`src/rtl/jalu_seq.sv`:
```
// ----------------------------------------------------------------------------
// jalu_seq -- multi-byte sequencer for the 8-bit ALU datapath.
//
// Runs one ALU operation over an operand of 1..MAXB bytes, one byte per
// clock. It picks the byte order for the operation, chains the carry/shift
// bit from byte to byte, folds the per-byte compare results into a
// word-level compare, strobes result write-back, and latches the final flags.
//
// Ports
//   clk, reset            clock; synchronous active-high reset
//   start, op, len, ci    operation request (start sampled only while ready)
//   alu_op, alu_ci, idx   drive to the ALU and the byte-addressed operand regs
//   alu_co/eq/al/z        per-byte ALU results (combinational from idx)
//   wr_en                 write ALU result byte to result[idx] this cycle
//   ready, done           idle indicator / one-cycle completion pulse
//   f_co/f_eq/f_al/f_z    final flags, valid from done until the next op ends
// ----------------------------------------------------------------------------
module jalu_seq #(
   parameter int MAXB = 4,
   parameter int IW   = 2
) (
   input  logic          clk,
   input  logic          reset,
   input  logic          start,
   input  logic [2:0]    op,
   input  logic [IW-1:0] len,
   input  logic          ci,
   output logic [2:0]    alu_op,
   output logic          alu_ci,
   output logic [IW-1:0] idx,
   input  logic          alu_co,
   input  logic          alu_eq,
   input  logic          alu_al,
   input  logic          alu_z,
   output logic          wr_en,
   output logic          ready,
   output logic          done,
   output logic          f_co,
   output logic          f_eq,
   output logic          f_al,
   output logic          f_z
);

   // The byte index must exactly cover the operand length.
   if (MAXB != (1 << IW)) begin : g_bad_param
      $error("jalu_seq: MAXB must equal 2**IW");
   end

   localparam logic [2:0] OP_ADD = 3'b000;
   localparam logic [2:0] OP_SHR = 3'b001;
   localparam logic [2:0] OP_SHL = 3'b010;
   localparam logic [2:0] OP_CMP = 3'b111;

   typedef enum logic [1:0] {
      S_IDLE = 2'b00,
      S_RUN  = 2'b01,
      S_FIN  = 2'b10
   } state_t;

   state_t        state_q;
   logic [2:0]    op_q;
   logic [IW-1:0] cnt_q;       // bytes remaining after the current one
   logic [IW-1:0] idx_q;
   logic          alu_ci_q;
   logic          eq_acc_q;
   logic          al_acc_q;
   logic          z_acc_q;
   logic          wr_en_q;
   logic          ready_q;
   logic          done_q;
   logic          f_co_q;
   logic          f_eq_q;
   logic          f_al_q;
   logic          f_z_q;

   logic          chained_s;     // running op passes a bit between bytes
   logic          desc_s;        // running op walks from LSB byte upward
   logic          is_cmp_s;
   logic          start_chain_s; // same decisions for the op being started
   logic          start_desc_s;
   logic          last_s;
   logic [IW-1:0] idx_d;
   logic          eq_acc_d;
   logic          al_acc_d;
   logic          z_acc_d;

   // Per-byte decode and accumulator next values.
   always_comb begin
      chained_s     = (op_q == OP_ADD) || (op_q == OP_SHR) || (op_q == OP_SHL);
      desc_s        = (op_q == OP_ADD) || (op_q == OP_SHL);
      is_cmp_s      = (op_q == OP_CMP);
      start_chain_s = (op == OP_ADD) || (op == OP_SHR) || (op == OP_SHL);
      start_desc_s  = (op == OP_ADD) || (op == OP_SHL);
      last_s        = (cnt_q == '0);
      if (desc_s) begin
         idx_d = idx_q - 1'b1;
      end else begin
         idx_d = idx_q + 1'b1;
      end
      // The a-larger verdict is taken from the first (most significant)
      // differing byte; once bytes differ, later bytes cannot change it.
      eq_acc_d = eq_acc_q & alu_eq;
      if (eq_acc_q) begin
         al_acc_d = alu_al;
      end else begin
         al_acc_d = al_acc_q;
      end
      z_acc_d = z_acc_q & alu_z;
   end

   // Sequencer FSM with registered outputs.
   always_ff @(posedge clk) begin
      if (reset) begin
         state_q  <= S_IDLE;
         op_q     <= 3'b000;
         cnt_q    <= '0;
         idx_q    <= '0;
         alu_ci_q <= 1'b0;
         eq_acc_q <= 1'b1;
         al_acc_q <= 1'b0;
         z_acc_q  <= 1'b1;
         wr_en_q  <= 1'b0;
         ready_q  <= 1'b1;
         done_q   <= 1'b0;
         f_co_q   <= 1'b0;
         f_eq_q   <= 1'b0;
         f_al_q   <= 1'b0;
         f_z_q    <= 1'b0;
      end else begin
         case (state_q)
            S_IDLE: begin
               done_q <= 1'b0;
               if (start) begin
                  op_q     <= op;
                  cnt_q    <= len;
                  idx_q    <= start_desc_s ? len : '0;
                  alu_ci_q <= start_chain_s ? ci : 1'b0;
                  eq_acc_q <= 1'b1;
                  al_acc_q <= 1'b0;
                  z_acc_q  <= 1'b1;
                  wr_en_q  <= (op != OP_CMP);
                  ready_q  <= 1'b0;
                  state_q  <= S_RUN;
               end else begin
                  ready_q  <= 1'b1;
               end
            end
            S_RUN: begin
               eq_acc_q <= eq_acc_d;
               al_acc_q <= al_acc_d;
               z_acc_q  <= z_acc_d;
               alu_ci_q <= chained_s ? alu_co : 1'b0;
               if (last_s) begin
                  // Final byte: flags come from this byte's live ALU outputs.
                  wr_en_q <= 1'b0;
                  done_q  <= 1'b1;
                  f_co_q  <= chained_s ? alu_co : 1'b0;
                  f_eq_q  <= is_cmp_s ? eq_acc_d : 1'b0;
                  f_al_q  <= is_cmp_s ? al_acc_d : 1'b0;
                  f_z_q   <= z_acc_d;
                  state_q <= S_FIN;
               end else begin
                  idx_q   <= idx_d;
                  cnt_q   <= cnt_q - 1'b1;
               end
            end
            S_FIN: begin
               done_q  <= 1'b0;
               ready_q <= 1'b1;
               state_q <= S_IDLE;
            end
            default: begin
               wr_en_q <= 1'b0;
               done_q  <= 1'b0;
               ready_q <= 1'b1;
               state_q <= S_IDLE;
            end
         endcase
      end
   end

   assign alu_op = op_q;
   assign alu_ci = alu_ci_q;
   assign idx    = idx_q;
   assign wr_en  = wr_en_q;
   assign ready  = ready_q;
   assign done   = done_q;
   assign f_co   = f_co_q;
   assign f_eq   = f_eq_q;
   assign f_al   = f_al_q;
   assign f_z    = f_z_q;

endmodule
```
`config.mk`:
```
export PLATFORM = ihp-sg13g2
export DESIGN_NAME = jalu_seq
export DESIGN_NICKNAME = d
export VERILOG_FILES = /design/src/rtl/jalu_seq.sv
export SDC_FILE = /design/constraint.sdc
export NUM_CORES = 1
export LEC_CHECK = 0
export BUFFER_PORTS_ARGS = -buffer_cell sg13g2_buf_2
export CAP_MARGIN = 0
export CORE_MARGIN = 20
export CORE_UTILIZATION = 40
export CTS_BUF_LIST = sg13g2_buf_8
export DETAILED_ROUTE_END_ITERATION = 7
export PLACE_DENSITY = 0.71
export SLEW_MARGIN = 30
export SYNTH_ARGS = -nofsm -noshare
export SYNTH_HDL_FRONTEND = slang
export SYNTH_SLANG_ARGS = --single-unit
```
`constraint.sdc`:
```
create_clock -name clk -period 0.9 [get_ports clk]
set_input_delay 0.18 -clock clk [delete_from_list [all_inputs] [get_ports clk]]
set_output_delay 0.18 -clock clk [all_outputs]
set_load 0.03 [all_outputs]
```
`ihp-sg13g2_excerpts/config.mk`:
```
# From ihp-sg13g2/config.mk (excerpt)
# A value set with ?= is a default, which the design's own settings replace.
export DONT_USE_CELLS += \
sg13g2_lgcp_1 \
sg13g2_sighold \
sg13g2_slgcp_1 \
sg13g2_dfrbp_2
export MIN_ROUTING_LAYER    ?= Metal2
export MAX_ROUTING_LAYER    ?= Metal5
```
`ihp-sg13g2_excerpts/tech.lef`:
```
# From ihp-sg13g2/lef/sg13g2_tech.lef (excerpt)
LAYER Metal2
  TYPE ROUTING ;
  DIRECTION VERTICAL ;
  PITCH 0.48 ;
  WIDTH 0.20 ;
END Metal2
LAYER Metal3
  TYPE ROUTING ;
  DIRECTION HORIZONTAL ;
  PITCH 0.42 ;
  WIDTH 0.20 ;
END Metal3
LAYER Metal4
  TYPE ROUTING ;
  DIRECTION VERTICAL ;
  PITCH 0.48 ;
  WIDTH 0.20 ;
END Metal4
LAYER Metal5
  TYPE ROUTING ;
  DIRECTION HORIZONTAL ;
  PITCH 0.42 ;
  WIDTH 0.20 ;
END Metal5
# From ihp-sg13g2/lef/sg13g2_stdcell.lef (excerpt)
SITE CoreSite
  CLASS CORE ;
  SIZE 0.48 BY 3.78 ;
END CoreSite
```
`ihp-sg13g2_excerpts/setRC.tcl`:
```
# From ihp-sg13g2/setRC.tcl (excerpt)
# Resistance in kohm and capacitance in pF, per um of wire. Final timing uses extracted values instead.
set_layer_rc -layer Metal2 -resistance 2.53519E-03 -capacitance 1.69121E-04
set_layer_rc -layer Metal3 -resistance 1.54329E-03 -capacitance 1.82832E-04
set_layer_rc -layer Metal4 -resistance 6.31424E-04 -capacitance 1.66454E-04
set_layer_rc -layer Metal5 -resistance 6.84051E-04 -capacitance 8.57431E-05
set_wire_rc -signal -resistance 2.07259E-03 -capacitance 1.73072E-04
set_wire_rc -clock -resistance 2.48603E-03 -capacitance 1.44812E-04
```
`ihp-sg13g2_excerpts/cells.lib`:
```
/* Excerpt of the cell library that the flow read, with its values unchanged. Cells: for some kinds
   of gate, the type with the most total area after synthesis (run 1). It also covers part of the
   worst setup path after synthesis (run 1). Some of that path's arcs have their delay table, in
   full. Other cells, attributes and tables are omitted. */
/* ihp-sg13g2/lib/sg13g2_stdcell_typ_1p20V_25C.lib */
library (sg13g2_stdcell_typ_1p20V_25C) {
  delay_model : table_lookup;
  capacitive_load_unit (1,pf);
  leakage_power_unit : "1pW";
  time_unit : "1ns";
  voltage_unit : "1V";
  input_threshold_pct_fall : 50;
  input_threshold_pct_rise : 50;
  nom_temperature : 25;
  nom_voltage : 1.2;
  output_threshold_pct_fall : 50;
  output_threshold_pct_rise : 50;
  slew_lower_threshold_pct_fall : 20;
  slew_lower_threshold_pct_rise : 20;
  slew_upper_threshold_pct_fall : 80;
  slew_upper_threshold_pct_rise : 80;
  operating_conditions (sg13g2_stdcell_typ_1p20V_25C) {
    process : 1;
    temperature : 25;
    voltage : 1.2;
  }
  lu_table_template (TIMING_DELAY_7x7ds1) {
    variable_1 : input_net_transition;
    variable_2 : total_output_net_capacitance;
  }
  cell (sg13g2_a22oi_1) {
    area : 10.8486;
    cell_leakage_power : 138.865;
    pin (Y) {
      direction : "output";
      function : "!((A1*A2)+(B1*B2))";
    }
    pin (A1) {
      direction : "input";
      capacitance : 0.00310361;
    }
    pin (A2) {
      direction : "input";
      capacitance : 0.00309569;
    }
    pin (B1) {
      direction : "input";
      capacitance : 0.00303787;
    }
    pin (B2) {
      direction : "input";
      capacitance : 0.00301539;
    }
  }
  cell (sg13g2_dfrbpq_1) {
    area : 48.9888;
    cell_leakage_power : 510.516;
    pin (Q) {
      direction : "output";
      function : "IQ";
    }
    pin (CLK) {
      direction : "input";
      capacitance : 0.00276968;
    }
    pin (D) {
      direction : "input";
      capacitance : 0.00141962;
    }
    pin (RESET_B) {
      direction : "input";
      capacitance : 0.00508666;
    }
    ff (IQ,IQN) {
      clear : "RESET_B'";
      clocked_on : "CLK";
      next_state : "D";
    }
  }
  cell (sg13g2_nand2_1) {
    area : 7.2576;
    cell_leakage_power : 81.2456;
    pin (Y) {
      direction : "output";
      function : "!(A*B)";
    }
    pin (A) {
      direction : "input";
      capacitance : 0.00288593;
    }
    pin (B) {
      direction : "input";
      capacitance : 0.00297812;
    }
  }
  cell (sg13g2_nand2b_2) {
    area : 14.5152;
    pin (Y) {
      direction : "output";
      function : "!(!A_N*B)";
      timing () {
        related_pin : "A_N";
        timing_sense : positive_unate;
        timing_type : combinational;
        cell_fall (TIMING_DELAY_7x7ds1) {
          index_1 ("0.0186, 0.0966, 0.174, 0.3294, 0.6408, 1.263, 2.5074");
          index_2 ("0.001, 0.0468, 0.078, 0.1296, 0.216, 0.36, 0.6");
          values ( \
            "0.0842136, 0.188233, 0.254974, 0.364938, 0.548765, 0.855287, 1.36588", \
            "0.122387, 0.226631, 0.293458, 0.40356, 0.587554, 0.894106, 1.40512", \
            "0.148539, 0.254066, 0.320917, 0.431082, 0.615266, 0.92166, 1.43262", \
            "0.18721, 0.295218, 0.362141, 0.472347, 0.656424, 0.963047, 1.47398", \
            "0.240283, 0.354225, 0.421262, 0.53126, 0.715459, 1.02227, 1.53309", \
            "0.305728, 0.43165, 0.497936, 0.608675, 0.79228, 1.09934, 1.60973", \
            "0.386684, 0.53154, 0.601177, 0.71073, 0.894434, 1.20021, 1.71059" \
          );
        }
      }
    }
    pin (A_N) {
      direction : "input";
      capacitance : 0.00219968;
    }
    pin (B) {
      direction : "input";
      capacitance : 0.00561566;
    }
  }
  cell (sg13g2_nor2_1) {
    area : 7.2576;
    cell_leakage_power : 82.9235;
    pin (Y) {
      direction : "output";
      function : "!(A+B)";
    }
    pin (A) {
      direction : "input";
      capacitance : 0.00304068;
    }
    pin (B) {
      direction : "input";
      capacitance : 0.00291906;
    }
  }
  cell (sg13g2_nor2_2) {
    area : 10.8864;
    pin (Y) {
      direction : "output";
      function : "!(A+B)";
      timing () {
        related_pin : "B";
        timing_sense : negative_unate;
        timing_type : combinational;
        cell_rise (TIMING_DELAY_7x7ds1) {
          index_1 ("0.0186, 0.0966, 0.174, 0.3294, 0.6408, 1.263, 2.5074");
          index_2 ("0.001, 0.0234, 0.039, 0.0648, 0.108, 0.18, 0.3");
          values ( \
            "0.0310609, 0.0993172, 0.144975, 0.219761, 0.344584, 0.552478, 0.899323", \
            "0.0515849, 0.133242, 0.179925, 0.255235, 0.380412, 0.588677, 0.935714", \
            "0.062146, 0.161613, 0.212425, 0.289809, 0.415365, 0.623506, 0.970105", \
            "0.0767924, 0.204997, 0.266687, 0.354271, 0.486423, 0.696637, 1.04305", \
            "0.0960221, 0.26652, 0.346924, 0.456857, 0.612191, 0.839146, 1.19266", \
            "0.121341, 0.34647, 0.454533, 0.599503, 0.797765, 1.07213, 1.46405", \
            "0.153764, 0.45101, 0.594452, 0.790402, 1.05603, 1.41106, 1.90204" \
          );
        }
      }
    }
    pin (A) {
      direction : "input";
      capacitance : 0.00580332;
    }
    pin (B) {
      direction : "input";
      capacitance : 0.00560432;
    }
  }
  cell (sg13g2_o21ai_1) {
    area : 9.072;
    cell_leakage_power : 126.64;
    pin (Y) {
      direction : "output";
      function : "!((A1+A2)*B1)";
    }
    pin (A1) {
      direction : "input";
      capacitance : 0.00337155;
    }
    pin (A2) {
      direction : "input";
      capacitance : 0.0033406;
    }
    pin (B1) {
      direction : "input";
      capacitance : 0.00320963;
    }
  }
}
```
### After elaboration in Yosys (flattened, before gate mapping)

Cells that the tools add are included.

* register bits: 20
* input bits: 13
* output and inout bits: 13
* word-level logic and storage cells: 79

* $add $sub $neg: 3
* equality and inequality tests: 11
* muxes and demuxes: 28
* bitwise logic cells: 4
* reduce and logical (&&, ||, !) cells: 18

Operators by type and width (number)
* two-way mux 2 bit: 8
* one-hot mux 2 bit (2 select lines): 3
* two-way mux 1 bit: 11
* one-hot mux 1 bit (2 select lines): 5
* AND reduction 2 bit: 4
* equality test 3 x 1 -> 1 bit, second input constant: 2
* equality test 3 x 2 -> 1 bit, second input constant: 2
* zero test 3 bit: 2
* logical OR 1 bit: 6
* != test 2 bit, second input constant: 3
* AND reduction 3 bit: 2
* zero test 2 bit: 2
* subtractor 2 x 1 -> 2 bit, second input constant: 2
* equality test 3 bit, second input constant: 1
* != test 3 bit, second input constant: 1
* one-hot mux 1 bit (3 select lines): 1
* adder 2 x 1 -> 2 bit, second input constant: 1
* bitwise AND 1 bit: 2
* equality test 2 x 1 -> 1 bit, second input constant: 1
* equality test 2 bit, second input constant: 1
* inverter 1 bit: 2
* nonzero test 2 bit: 1
* OR reduction 2 bit: 1

### Depth between registers and ports, before layout

Gate-level depths: netlist (run 1).

* depth after elaboration: 6
* depth in mapped cells: 5
* depth with buffers taken out: 4

### Worst setup path after synthesis (run 1)

Ideal clock, no wire load.

* kind: register to register
* from: register state_q[1]
* to: register wr_en_q (netlist: wr_en)
* library setup time: 117 ps
* arrival: 708 ps
* required time: 783 ps
* path slack: 74 ps
* stages on the path, launching flop included: 5
* path buffers: 0
* clock period less this slack: 826 ps
* cells stage by stage: dfrbpq_1 -> nand2b_2 -> nor2_2 -> nand4_1 -> and3_1

* longest elaborated chain between the ends: 3
* elaborated cells between the ends (all ways): 8
* classes of those cells: eq/ne: 4; mux: 1; bitwise: 1; reduce/logical: 2

RTL lines
* from (decl): RTL line 60 `state_t state_q;`
* from (signal assigned): RTL line 114 `state_q <= S_IDLE;`
* from (signal assigned): RTL line 143 `state_q <= S_RUN;`
* from (signal assigned): RTL line 161 `state_q <= S_FIN;`
* equality test 2 x 1 -> 1 bit, or another cell as far along: RTL line 130 `case (state_q)`
* != test 2 bit (no source line) or inverter 1 bit (tied branches)
* AND reduction 3 bit (no source line)
* to (signal assigned): RTL line 141 `wr_en_q <= (op != OP_CMP);`
* to (decl): RTL line 68 `logic wr_en_q;`

Parallel ways exist; a longest one is shown, timed or not.
A chain may end at the register's enable or synchronous reset.

### Worst setup path in the final report (run 1)

* from: register state_q[0]
* to: register f_al_q (netlist: f_al)

* longest elaborated chain between the ends: 2

RTL lines
* equality test 2 x 1 -> 1 bit: RTL line 130
* AND reduction 2 bit (no source line)
* to (signal assigned): RTL line 159 `f_al_q <= is_cmp_s ? al_acc_d : 1'b0;`
* to (decl): RTL line 73 `logic f_al_q;`

Every way passes these cells.

### Use of the excerpt's cells after synthesis (run 1)

Instances and area
* dfrbpq_1: number 20, area 979.8 µm²
* o21ai_1: number 9, area 81.6 µm²
* nand2_1: number 11, area 79.8 µm²
* a22oi_1: number 7, area 75.9 µm²
* nor2_1: number 10, area 72.6 µm²
* nand2b_2: number 2, area 29.0 µm²
* nor2_2: number 2, area 21.8 µm²
* other types (22): number 53, area 544.3 µm²
* total: number 114, area 1884.9 µm²

### Cell delays on the worst setup path before layout (run 1)

Ideal clock, no wire load.

* kind: register to register
* clock arrival at the launching flip-flop: 0.0000 ns

Arcs
* dfrbpq_1: arc CLK->Q, transitions rise->fall, input transition 0.0000 ns, load 0.0280 pF, arc delay 0.2103 ns, arrival at the output 0.2103 ns
* nand2b_2: arc A_N->Y, transitions fall->fall, input transition 0.0924 ns, load 0.0209 pF, arc delay 0.1655 ns, arrival at the output 0.3758 ns
* nor2_2: arc B->Y, transitions fall->rise, input transition 0.0762 ns, load 0.0214 pF, arc delay 0.1172 ns, arrival at the output 0.4931 ns
* nand4_1: arc D->Y, transitions rise->fall, input transition 0.1106 ns, load 0.0025 pF, arc delay 0.1240 ns, arrival at the output 0.6170 ns
* and3_1: arc B->X, transitions fall->fall, input transition 0.0706 ns, load 0.0014 pF, arc delay 0.0913 ns, arrival at the output 0.7084 ns

* arrival: 0.7084 ns
* required time: 0.7828 ns
* path slack: 0.0744 ns

==> results of run 1 <==
-- repair_timing --
item                                    in CTS  in global routing
setup buffers                                0                  2
resized for setup                            0                  3
endpoints found under the setup margin       0                  9
endpoints found under the hold margin        0                  0
-- metal layers --
metal / routed length [um] / vias to the layer above / track usage [%]
Metal5: 0 / - / 0
Metal3: 1520 / 16 / 6.54
Metal1: - / 508 / -
Metal4: 66 / 0 / 0
Metal2: 2330 / 451 / 13.8
-- worst reg2reg max path, stage delays in order (launching register included) --
cell      delay [ns]
dfrbpq_1        0.20
nor2b_2         0.18
nand2_2         0.10
buf_1           0.10
a22oi_1         0.11
nor2_1          0.06
-- through the flow --
step	hold WS, ns	setup slack (ns)	cells
after floorplan	0.286	0.0744	133
after global placement	0.282	0.0155	164
after detailed placement	0.286	0.00900	164
after CTS	0.217	0.00141	169
after global routing	0.226	-0.00779	171
final	0.223	0.0353	171
-- sequential cells by signal, summed over array words and instances (netlist names) --
signal	flops
alu_ci	1
ready	1
eq_acc_q	1
f_al	1
f_eq	1
wr_en	1
alu_op	3
f_z	1
cnt_q	2
idx	2
al_acc_q	1
z_acc_q	1
state_q	2
done	1
f_co	1
-- final timing paths --
path	startpoint	endpoint
max	state_q[0]$_SDFFE_PP0P_	f_al$_SDFFE_PP0P_
min	op[1]	alu_op[1]$_SDFFE_PP0P_
max reg2reg	state_q[0]$_SDFFE_PP0P_	f_al$_SDFFE_PP0P_
min reg2reg	f_eq$_SDFFE_PP0P_	f_eq$_SDFFE_PP0P_
-- area by class of cell --
type,instances,area (sq um),area share (%)
Tie cell,20,145,5.96
Inverter,9,50.8,2.08
Multi-Input combinational cell,81,816,33.5
Clock buffer,5,118,4.84
Timing Repair Buffer,36,325,13.3
Sequential cell,20,982,40.3
-- layout by cell type, fill, tap and decap left out, drive strengths merged, types with 5 or more instances in the layout --
cell type	instances
nor2	12
nor3	5
dfrbpq	20
tiehi	20
buf	41
a22oi	7
nand2	12
a21oi	8
o21ai	9
inv	9
-- power by group through the flow --
| stage | sequential [W] | combinational [W] | clock, W |
|---|---|---|---|
| 6_report | 0.00132 | 0.000346 | 0.000635 |
| 5_1_grt | 0.00132 | 0.000378 | 0.000684 |
| 4_1_cts | 0.00132 | 0.000337 | 0.000646 |
| 3_5_place_dp | 0.00132 | 0.000334 | 0 |
| 3_3_place_gp | 0.00132 | 0.000330 | 0 |
| 2_1_floorplan | 0.00136 | 0.000184 | 0 |
-- kinds of logic (layout without fill, tap and decap cells) --
group,Yosys count,in the layout,synth area share [%]
AOI/OAI and AO/OA,27,27,14.7
other,1,20,0.385
buffers and inverters,12,50,4.72
and+or+nand+nor,50,50,24.7
xor gates and xnor gates,2,2,1.54
DFF,20,20,52.0
muxes,2,2,1.93
==> results.ini, run 1 <==
[detailed_routing]
final_antenna_net_count = 0
drc = 0
drt-initial-drc-count = 101
vias = 975
wl_per_cell_um = 22.9
wl_mm = 3.92
firstDrtPassIters = 4
via_per_inst = 5.70

[finish]
final_nets = 186
antenna_cells = 0
area_growth_pct = 29.3
final_core_util_pct = 55.6
final_cell_area_sq_um = 2440
num-fill-cells = 259
layout-drive-gt1-share_pct = 26.3

[clock_tree]
holdBufCountCts = 0
cts-root-buf = buf_8
cts.sinks = 20
htree_levels = 2
cts_buffers = 5
clkLatencyLatePin_ns = 0.14
clkSlewWorstSetupHoldPaths_ns = 0.03
cts_max_path_buffers = 2
cts_tree = done

[worst_setup_path]
cp_data_arrival_time_ns = 0.89
end_kind = register
r2r_setup_slack_ns = 0.04
cp_top_family = simple AND/OR/NAND/NOR gates
crit_chain = nor2b_2 -> nand2_2 -> buf_1 -> a22oi_1 -> nor2_1
crit_type = reg2reg
cpMaxStageDelayCell = dfrbpq_1
reg2regPathDepth = 5
critPathBufInv = 1
crit_cells = 5
critPathMaxFanout = 6
cpPeakStageDelay_ns = 0.20
worstPathRequired_ns = 0.92
start_kind = register

[pwr]
ir_drop_mv = 4.57
total_power_w = 0.00230
p_comb_share_pct = 15.0
p_int_w = 0.00183
switching_power_w = 0.000467
clkPwrFrac_pct = 27.7
p_sw_share_pct = 20.3
pwr_density_cell_nw_per_um2 = 943
seqPwrFrac_pct = 57.3
power_leakage_nw = 132

[global_route]
grtUsageTotal_pct = 4.84
antenna_found_initial = 0
grt_max_degree = 9
grt_pass1_wl_mm = 6.22
grt_pass1_vias = 976
grt-ovfl-total = 0

[yosys]
synthTopCellsByArea = dfrbpq_1 (52%), o21ai_1 (4.3%), nand2_1 (4.2%), a22oi_1 (4.0%), nor2_1 (3.9%)
synth_area_sq_um = 1890
synth_flop_cell = dfrbpq_1
synth_warnings = 1
ys_seq_elements = 20
yosysSeqAreaShare_pct = 52.0
netlist-cell-type-count = 29
synth_top_area_share_pct = 52.0
synthCells = 114
synth_top_area_cell = dfrbpq_1
yosysMostFrequentCell = dfrbpq_1
synthTopCellsByCount = dfrbpq_1 (20), nand2_1 (11), nor2_1 (10), o21ai_1 (9), inv_1 (8)
syn_area_per_cell_sq_um = 16.5

[timing]
finalCritPeriodShare_pct = 96.1
period_needed_ns = 0.865
rsz0062_at_grt = yes
drv_fanout = 0
finalSetupViolations = 0
timing.slew.headroom_pct = 93.1
fin_tns_setup_ns = 0
clock_skew_ns = 0.00341
fmax_mhz = 1160
worst_slew_pin_slew_ns = 0.173
hold_viol = 0
slew_violations = 0

[die]
chipWidth_um = 109
core_sq_um = 4380
taps = 0
ios = 26
rows = 17
start_util_pct = 43.0
die_y_um = 109
dieArea_sq_um = 11800

[run]
maxCapViolations = 0

[min_path]
hold_path_class = in2reg
hold_depth = 3

[placement]
gp_routability_congestion = 0.507
dp_hpwl_mm = 3.10
port_buffers = 25
place_area_sq_um = 2300

[status]
status = completed

Note: power is estimated with default switching activity, not from simulation.
==> inputs of run 2 (changes only) <==
--- a/config.mk
+++ b/config.mk
@@ -7,11 +7,11 @@
 export LEC_CHECK = 0
 export BUFFER_PORTS_ARGS = -buffer_cell sg13g2_buf_2
 export CAP_MARGIN = 0
-export CORE_MARGIN = 20
-export CORE_UTILIZATION = 40
+export CORE_AREA = 20 20 83 86
 export CTS_BUF_LIST = sg13g2_buf_8
 export DETAILED_ROUTE_END_ITERATION = 7
-export PLACE_DENSITY = 0.71
+export DIE_AREA = 0 0 103 106
+export PLACE_DENSITY = 0.82
 export SLEW_MARGIN = 30
 export SYNTH_ARGS = -nofsm -noshare
 export SYNTH_HDL_FRONTEND = slang
==> results.ini, run 2 (synthesized netlist as in run 1, its figures left out) <==
[pwr]
p_int_w = 0.00184
clkPwrFrac_pct = 27.3
power_leakage_nw = 92.2
p_comb_share_pct = 15.7
pwr_density_cell_nw_per_um2 = 930
seqPwrFrac_pct = 57.0
ir_drop_mv = 5.13
switching_power_w = 0.000472
p_sw_share_pct = 20.4

[worst_setup_path]
start_kind = register
end_kind = register
worstPathRequired_ns = 0.92
cpMaxStageDelayCell = dfrbpq_2
cpPeakStageDelay_ns = 0.21
crit_type = reg2reg
cp_data_arrival_time_ns = 0.89
critPathMaxFanout = 5
critPathBufInv = 3
crit_chain = buf_2 -> inv_2 -> a21oi_2 -> buf_1 -> and3_1 -> o21ai_1
crit_cells = 6
reg2regPathDepth = 6
cp_top_family = buffers and inverters

[clock_tree]
clkSlewWorstSetupHoldPaths_ns = 0.03
cts.sinks = 20
cts-root-buf = buf_8
cts_max_path_buffers = 2
holdBufCountCts = 0
cts_buffers = 5
htree_levels = 2
cts_tree = done
clkLatencyLatePin_ns = 0.14

[min_path]
hold_path_class = in2reg
hold_depth = 3

[timing]
finalSetupViolations = 0
slew_violations = 0
fmax_mhz = 1160
period_needed_ns = 0.864
finalCritPeriodShare_pct = 96.0
worst_slew_pin_slew_ns = 0.186
clock_skew_ns = 0.00302
hold_viol = 0
rsz0062_at_grt = yes
timing.slew.headroom_pct = 92.6
drv_fanout = 0

[die]
dieArea_sq_um = 10900
ios = 26
rows = 16
chipWidth_um = 103
core_sq_um = 3770
start_util_pct = 50.0
taps = 0
die_y_um = 106

[placement]
dp_hpwl_mm = 3.28
port_buffers = 25
place_area_sq_um = 2300
gp_routability_congestion = 0.501

[global_route]
grtUsageTotal_pct = 5.63
grt_max_degree = 9
grt_pass1_wl_mm = 6.30
grtUsagemetal2_pct = 15.4
antenna_found_initial = 0
grtUsagemetal3_pct = 8.16
grt_pass1_vias = 943
metal4_usage_pct = 0
grt-ovfl-total = 0
busiest_layer = Metal2

[detailed_routing]
drc = 0
drt-initial-drc-count = 105
vias = 974
via_per_inst = 5.53
wl_per_cell_um = 23.5
firstDrtPassIters = 4
final_antenna_net_count = 0
wl_mm = 4.14

[finish]
layout-drive-gt1-share_pct = 27.3
largest_register_ffs = 3
layout_commonest_cell = buf_2
final_core_util_pct = 66.0
final_nets = 191
final_cell_area_sq_um = 2490
final_cell_mix = buf_2 (28), tiehi (20), dfrbpq_1 (18)
num-fill-cells = 208
antenna_cells = 0
area_growth_pct = 32.1

[status]
status = completed

[run]
maxCapViolations = 0

run 2: cell count changes in the layout (fill, tap and decap cells not counted), sizes merged:
cell,before,now
buf,41,46
run 2: repair_timing:
| item | CTS | global route |
|---|---|---|
| resized for setup | 0 | 4 |
| endpoints found under the setup margin | 1 | 11 |
| setup buffers | 2 | 5 |
| pin swaps | 0 | 3 |
run 2: area by class of cell:
| class | instances | area (sq um) | area share [%] |
|---|---|---|---|
| flip-flops and latches | 20 | 983 | 39.5 |
| repair buffers | 41 | 381 | 15.3 |
| tie cells | 20 | 145 | 5.83 |
| inverters | 9 | 50.8 | 2.04 |
| multi-input cells | 81 | 813 | 32.6 |
| clock buffers | 5 | 118 | 4.73 |
run 2: per-layer routing:
metal / routed length, um / vias to the layer above
Metal5: 0 / -
Metal4: 137 / 0
Metal3: 1730 / 22
Metal2: 2270 / 433
Metal1: - / 519
run 2: worst paths after layout:
check / startpoint / to / slack [ns]
max: state_q[0]$_SDFFE_PP0P_ / idx[0]$_SDFFE_PP0P_ / 0.04
min: op[1] / alu_op[1]$_SDFFE_PP0P_ / 0.23
max reg2reg: state_q[0]$_SDFFE_PP0P_ / idx[0]$_SDFFE_PP0P_ / 0.04
min reg2reg: f_z$_SDFFE_PP0P_ / f_z$_SDFFE_PP0P_ / 0.29
run 2: power groups by stage:
stage	logic (W)	clock network, W	registers [W]
2_1_floorplan	0.000184	0	0.00136
3_3_place_gp	0.000322	0	0.00132
3_5_place_dp	0.000330	0	0.00133
4_1_cts	0.000337	0.000645	0.00132
5_1_grt	0.000401	0.000681	0.00133
6_report	0.000365	0.000632	0.00132
run 2: worst min-delay path: stages:
cell and delay, ns:
buf_2 0.07, nand2_1 0.04, a21oi_1 0.05
run 2: stage by stage:
stage                     total power (W)  hold WS, ns  setup TNS [ns]  cells  worst slack [ns]
after CTS                         0.00230        0.229               0    171          0.000175
final                             0.00232        0.234               0    176            0.0361
after global placement            0.00164        0.289               0    164            0.0511
after floorplan                   0.00154        0.286               0    133            0.0744
after global routing              0.00241        0.242         -0.0299    176           -0.0193
after detailed placement          0.00166        0.284       -0.000414    164         -0.000414
==> inputs of run 3 (changes only) <==
--- a/config.mk
+++ b/config.mk
@@ -9,8 +9,10 @@
 export CAP_MARGIN = 0
 export CORE_AREA = 20 20 83 86
 export CTS_BUF_LIST = sg13g2_buf_8
+export CTS_CLUSTER_DIAMETER = 80
 export DETAILED_ROUTE_END_ITERATION = 7
 export DIE_AREA = 0 0 103 106
+export MAX_ROUTING_LAYER = Metal4
 export PLACE_DENSITY = 0.82
 export SLEW_MARGIN = 30
 export SYNTH_ARGS = -nofsm -noshare
==> results.ini, run 3 (synthesized netlist as in run 1, its figures left out) <==
[detailed_routing]
via_per_inst = 5.54
drc = 0
final_antenna_net_count = 0
drt-initial-drc-count = 86
wl_per_cell_um = 23.5
vias = 975
firstDrtPassIters = 4
wl_mm = 4.14

[worst_setup_path]
cp_data_arrival_time_ns = 0.88
cpPeakStageDelay_ns = 0.21
crit_chain = buf_2 -> inv_2 -> a21oi_2 -> buf_1 -> and3_1 -> o21ai_1
worstPathRequired_ns = 0.92
start_kind = register
end_kind = register
critPathMaxFanout = 5
crit_type = reg2reg
cpMaxStageDelayCell = dfrbpq_2

[timing]
period_needed_ns = 0.859
hold_viol = 0
timing.slew.headroom_pct = 92.6
setup_ws_ns = 0.0408
worst_slew_pin_slew_ns = 0.184
fmax_mhz = 1160
finalCritPeriodShare_pct = 95.5
finalSetupViolations = 0
holdWs_ns = 0.231
drv_fanout = 0
rsz0062_at_grt = yes
slew_violations = 0
clock_skew_ns = 0.00236

[pwr]
seqPwrFrac_pct = 57.0
p_int_w = 0.00184
power_leakage_nw = 92.2
clkPwrFrac_pct = 27.3
total_power_w = 0.00232
ir_drop_mv = 5.11
pwr_density_cell_nw_per_um2 = 929
switching_power_w = 0.000471
p_sw_share_pct = 20.3
p_comb_share_pct = 15.7

[die]
rows = 16
start_util_pct = 50.0
core_sq_um = 3770
ios = 26
dieArea_sq_um = 10900
taps = 0
die_y_um = 106
chipWidth_um = 103

[clock_tree]
clkLatencyLatePin_ns = 0.14
clkSlewWorstSetupHoldPaths_ns = 0.03
cts-root-buf = buf_8
holdBufCountCts = 0
cts_tree = done
htree_levels = 2
cts_max_path_buffers = 2
cts.sinks = 20
cts_buffers = 5

[global_route]
antenna_found_initial = 0
grt_pass1_vias = 951
grt_pass1_wl_mm = 6.32
grtUsageTotal_pct = 7.93
grt-ovfl-total = 0
grt_max_degree = 9

[placement]
place_ws_ns = -0.000414
dp_hpwl_mm = 3.28
place_area_sq_um = 2300
port_buffers = 25
gp_routability_congestion = 0.619

[finish]
layout_commonest_cell = buf_2
final_cell_area_sq_um = 2490
final_cell_mix = buf_2 (28), tiehi (20), dfrbpq_1 (18)
largest_register_ffs = 3
layout-drive-gt1-share_pct = 27.3
final_nets = 191
area_growth_pct = 32.1
antenna_cells = 0

[min_path]
hold_path_class = in2reg

[run]
maxCapViolations = 0

[status]
status = completed

-- run 3: cell counts in the layout (fill, tap and decap cells not counted) --
Identical to the previous run, type by type.
-- run 3: cell type report --
class	count	area, sq um
clock buffers	5	118
fillers	208	1280
inverters	9	50.8
multi-input cells	81	813
flip-flops and latches	20	983
tie cells	20	145
repair buffers	41	381
-- run 3: power by group through the flow --
| stage | Combinational, W | Sequential (W) | Clock (W) |
|---|---|---|---|
| 2_1_floorplan | 0.000184 | 0.00136 | 0 |
| 3_3_place_gp | 0.000322 | 0.00132 | 0 |
| 3_5_place_dp | 0.000330 | 0.00133 | 0 |
| 4_1_cts | 0.000337 | 0.00132 | 0.000645 |
| 5_1_grt | 0.000402 | 0.00133 | 0.000683 |
| 6_report | 0.000364 | 0.00132 | 0.000631 |
-- run 3: per-layer routing --
layer,up-vias,track usage [%],wire length [um]
Metal5,-,-,0
Metal3,27,7.77,1700
Metal2,429,16.1,2240
Metal4,0,0,190
Metal1,519,-,-
-- run 3: critical path: cells and delay by family (launching register included) --
kind	cells	cell delay, ns
AO/OA/AOI/OAI	2	0.17
buffers and inverters	3	0.25
flip-flops	1	0.21
AND/OR/NAND/NOR	1	0.11
-- run 3: what timing repair did --
action / CTS / global route
pin swaps: 0 / 3
hold endpoints to repair: 0 / 0
resized for setup: 0 / 4
setup buffers: 2 / 5
endpoints found under the setup margin: 1 / 10
-- run 3: through the flow --
| stage | TNS, ns | cells | utilization, % |
|---|---|---|---|
| 2_1_floorplan | 0 | 133 | - |
| 3_3_place_gp | 0 | 164 | 60.8 |
| 3_5_place_dp | -0.000414 | 164 | 60.8 |
| 4_1_cts | 0 | 171 | 64.4 |
| 5_1_grt | -0.0284 | 176 | 66.0 |
| 6_report | 0 | 176 | 66.0 |
-- run 3: final timing paths --
| check | from | end | slack [ns] | depth (start not counted) |
|---|---|---|---|---|
| worst max-delay path | state_q[0]$_SDFFE_PP0P_ | idx[0]$_SDFFE_PP0P_ | 0.04 | 6 |
| worst min register to register | f_z$_SDFFE_PP0P_ | f_z$_SDFFE_PP0P_ | 0.29 | 2 |
| worst max register to register | state_q[0]$_SDFFE_PP0P_ | idx[0]$_SDFFE_PP0P_ | 0.04 | 6 |
| worst min-delay path | op[1] | alu_op[1]$_SDFFE_PP0P_ | 0.23 | 3 |
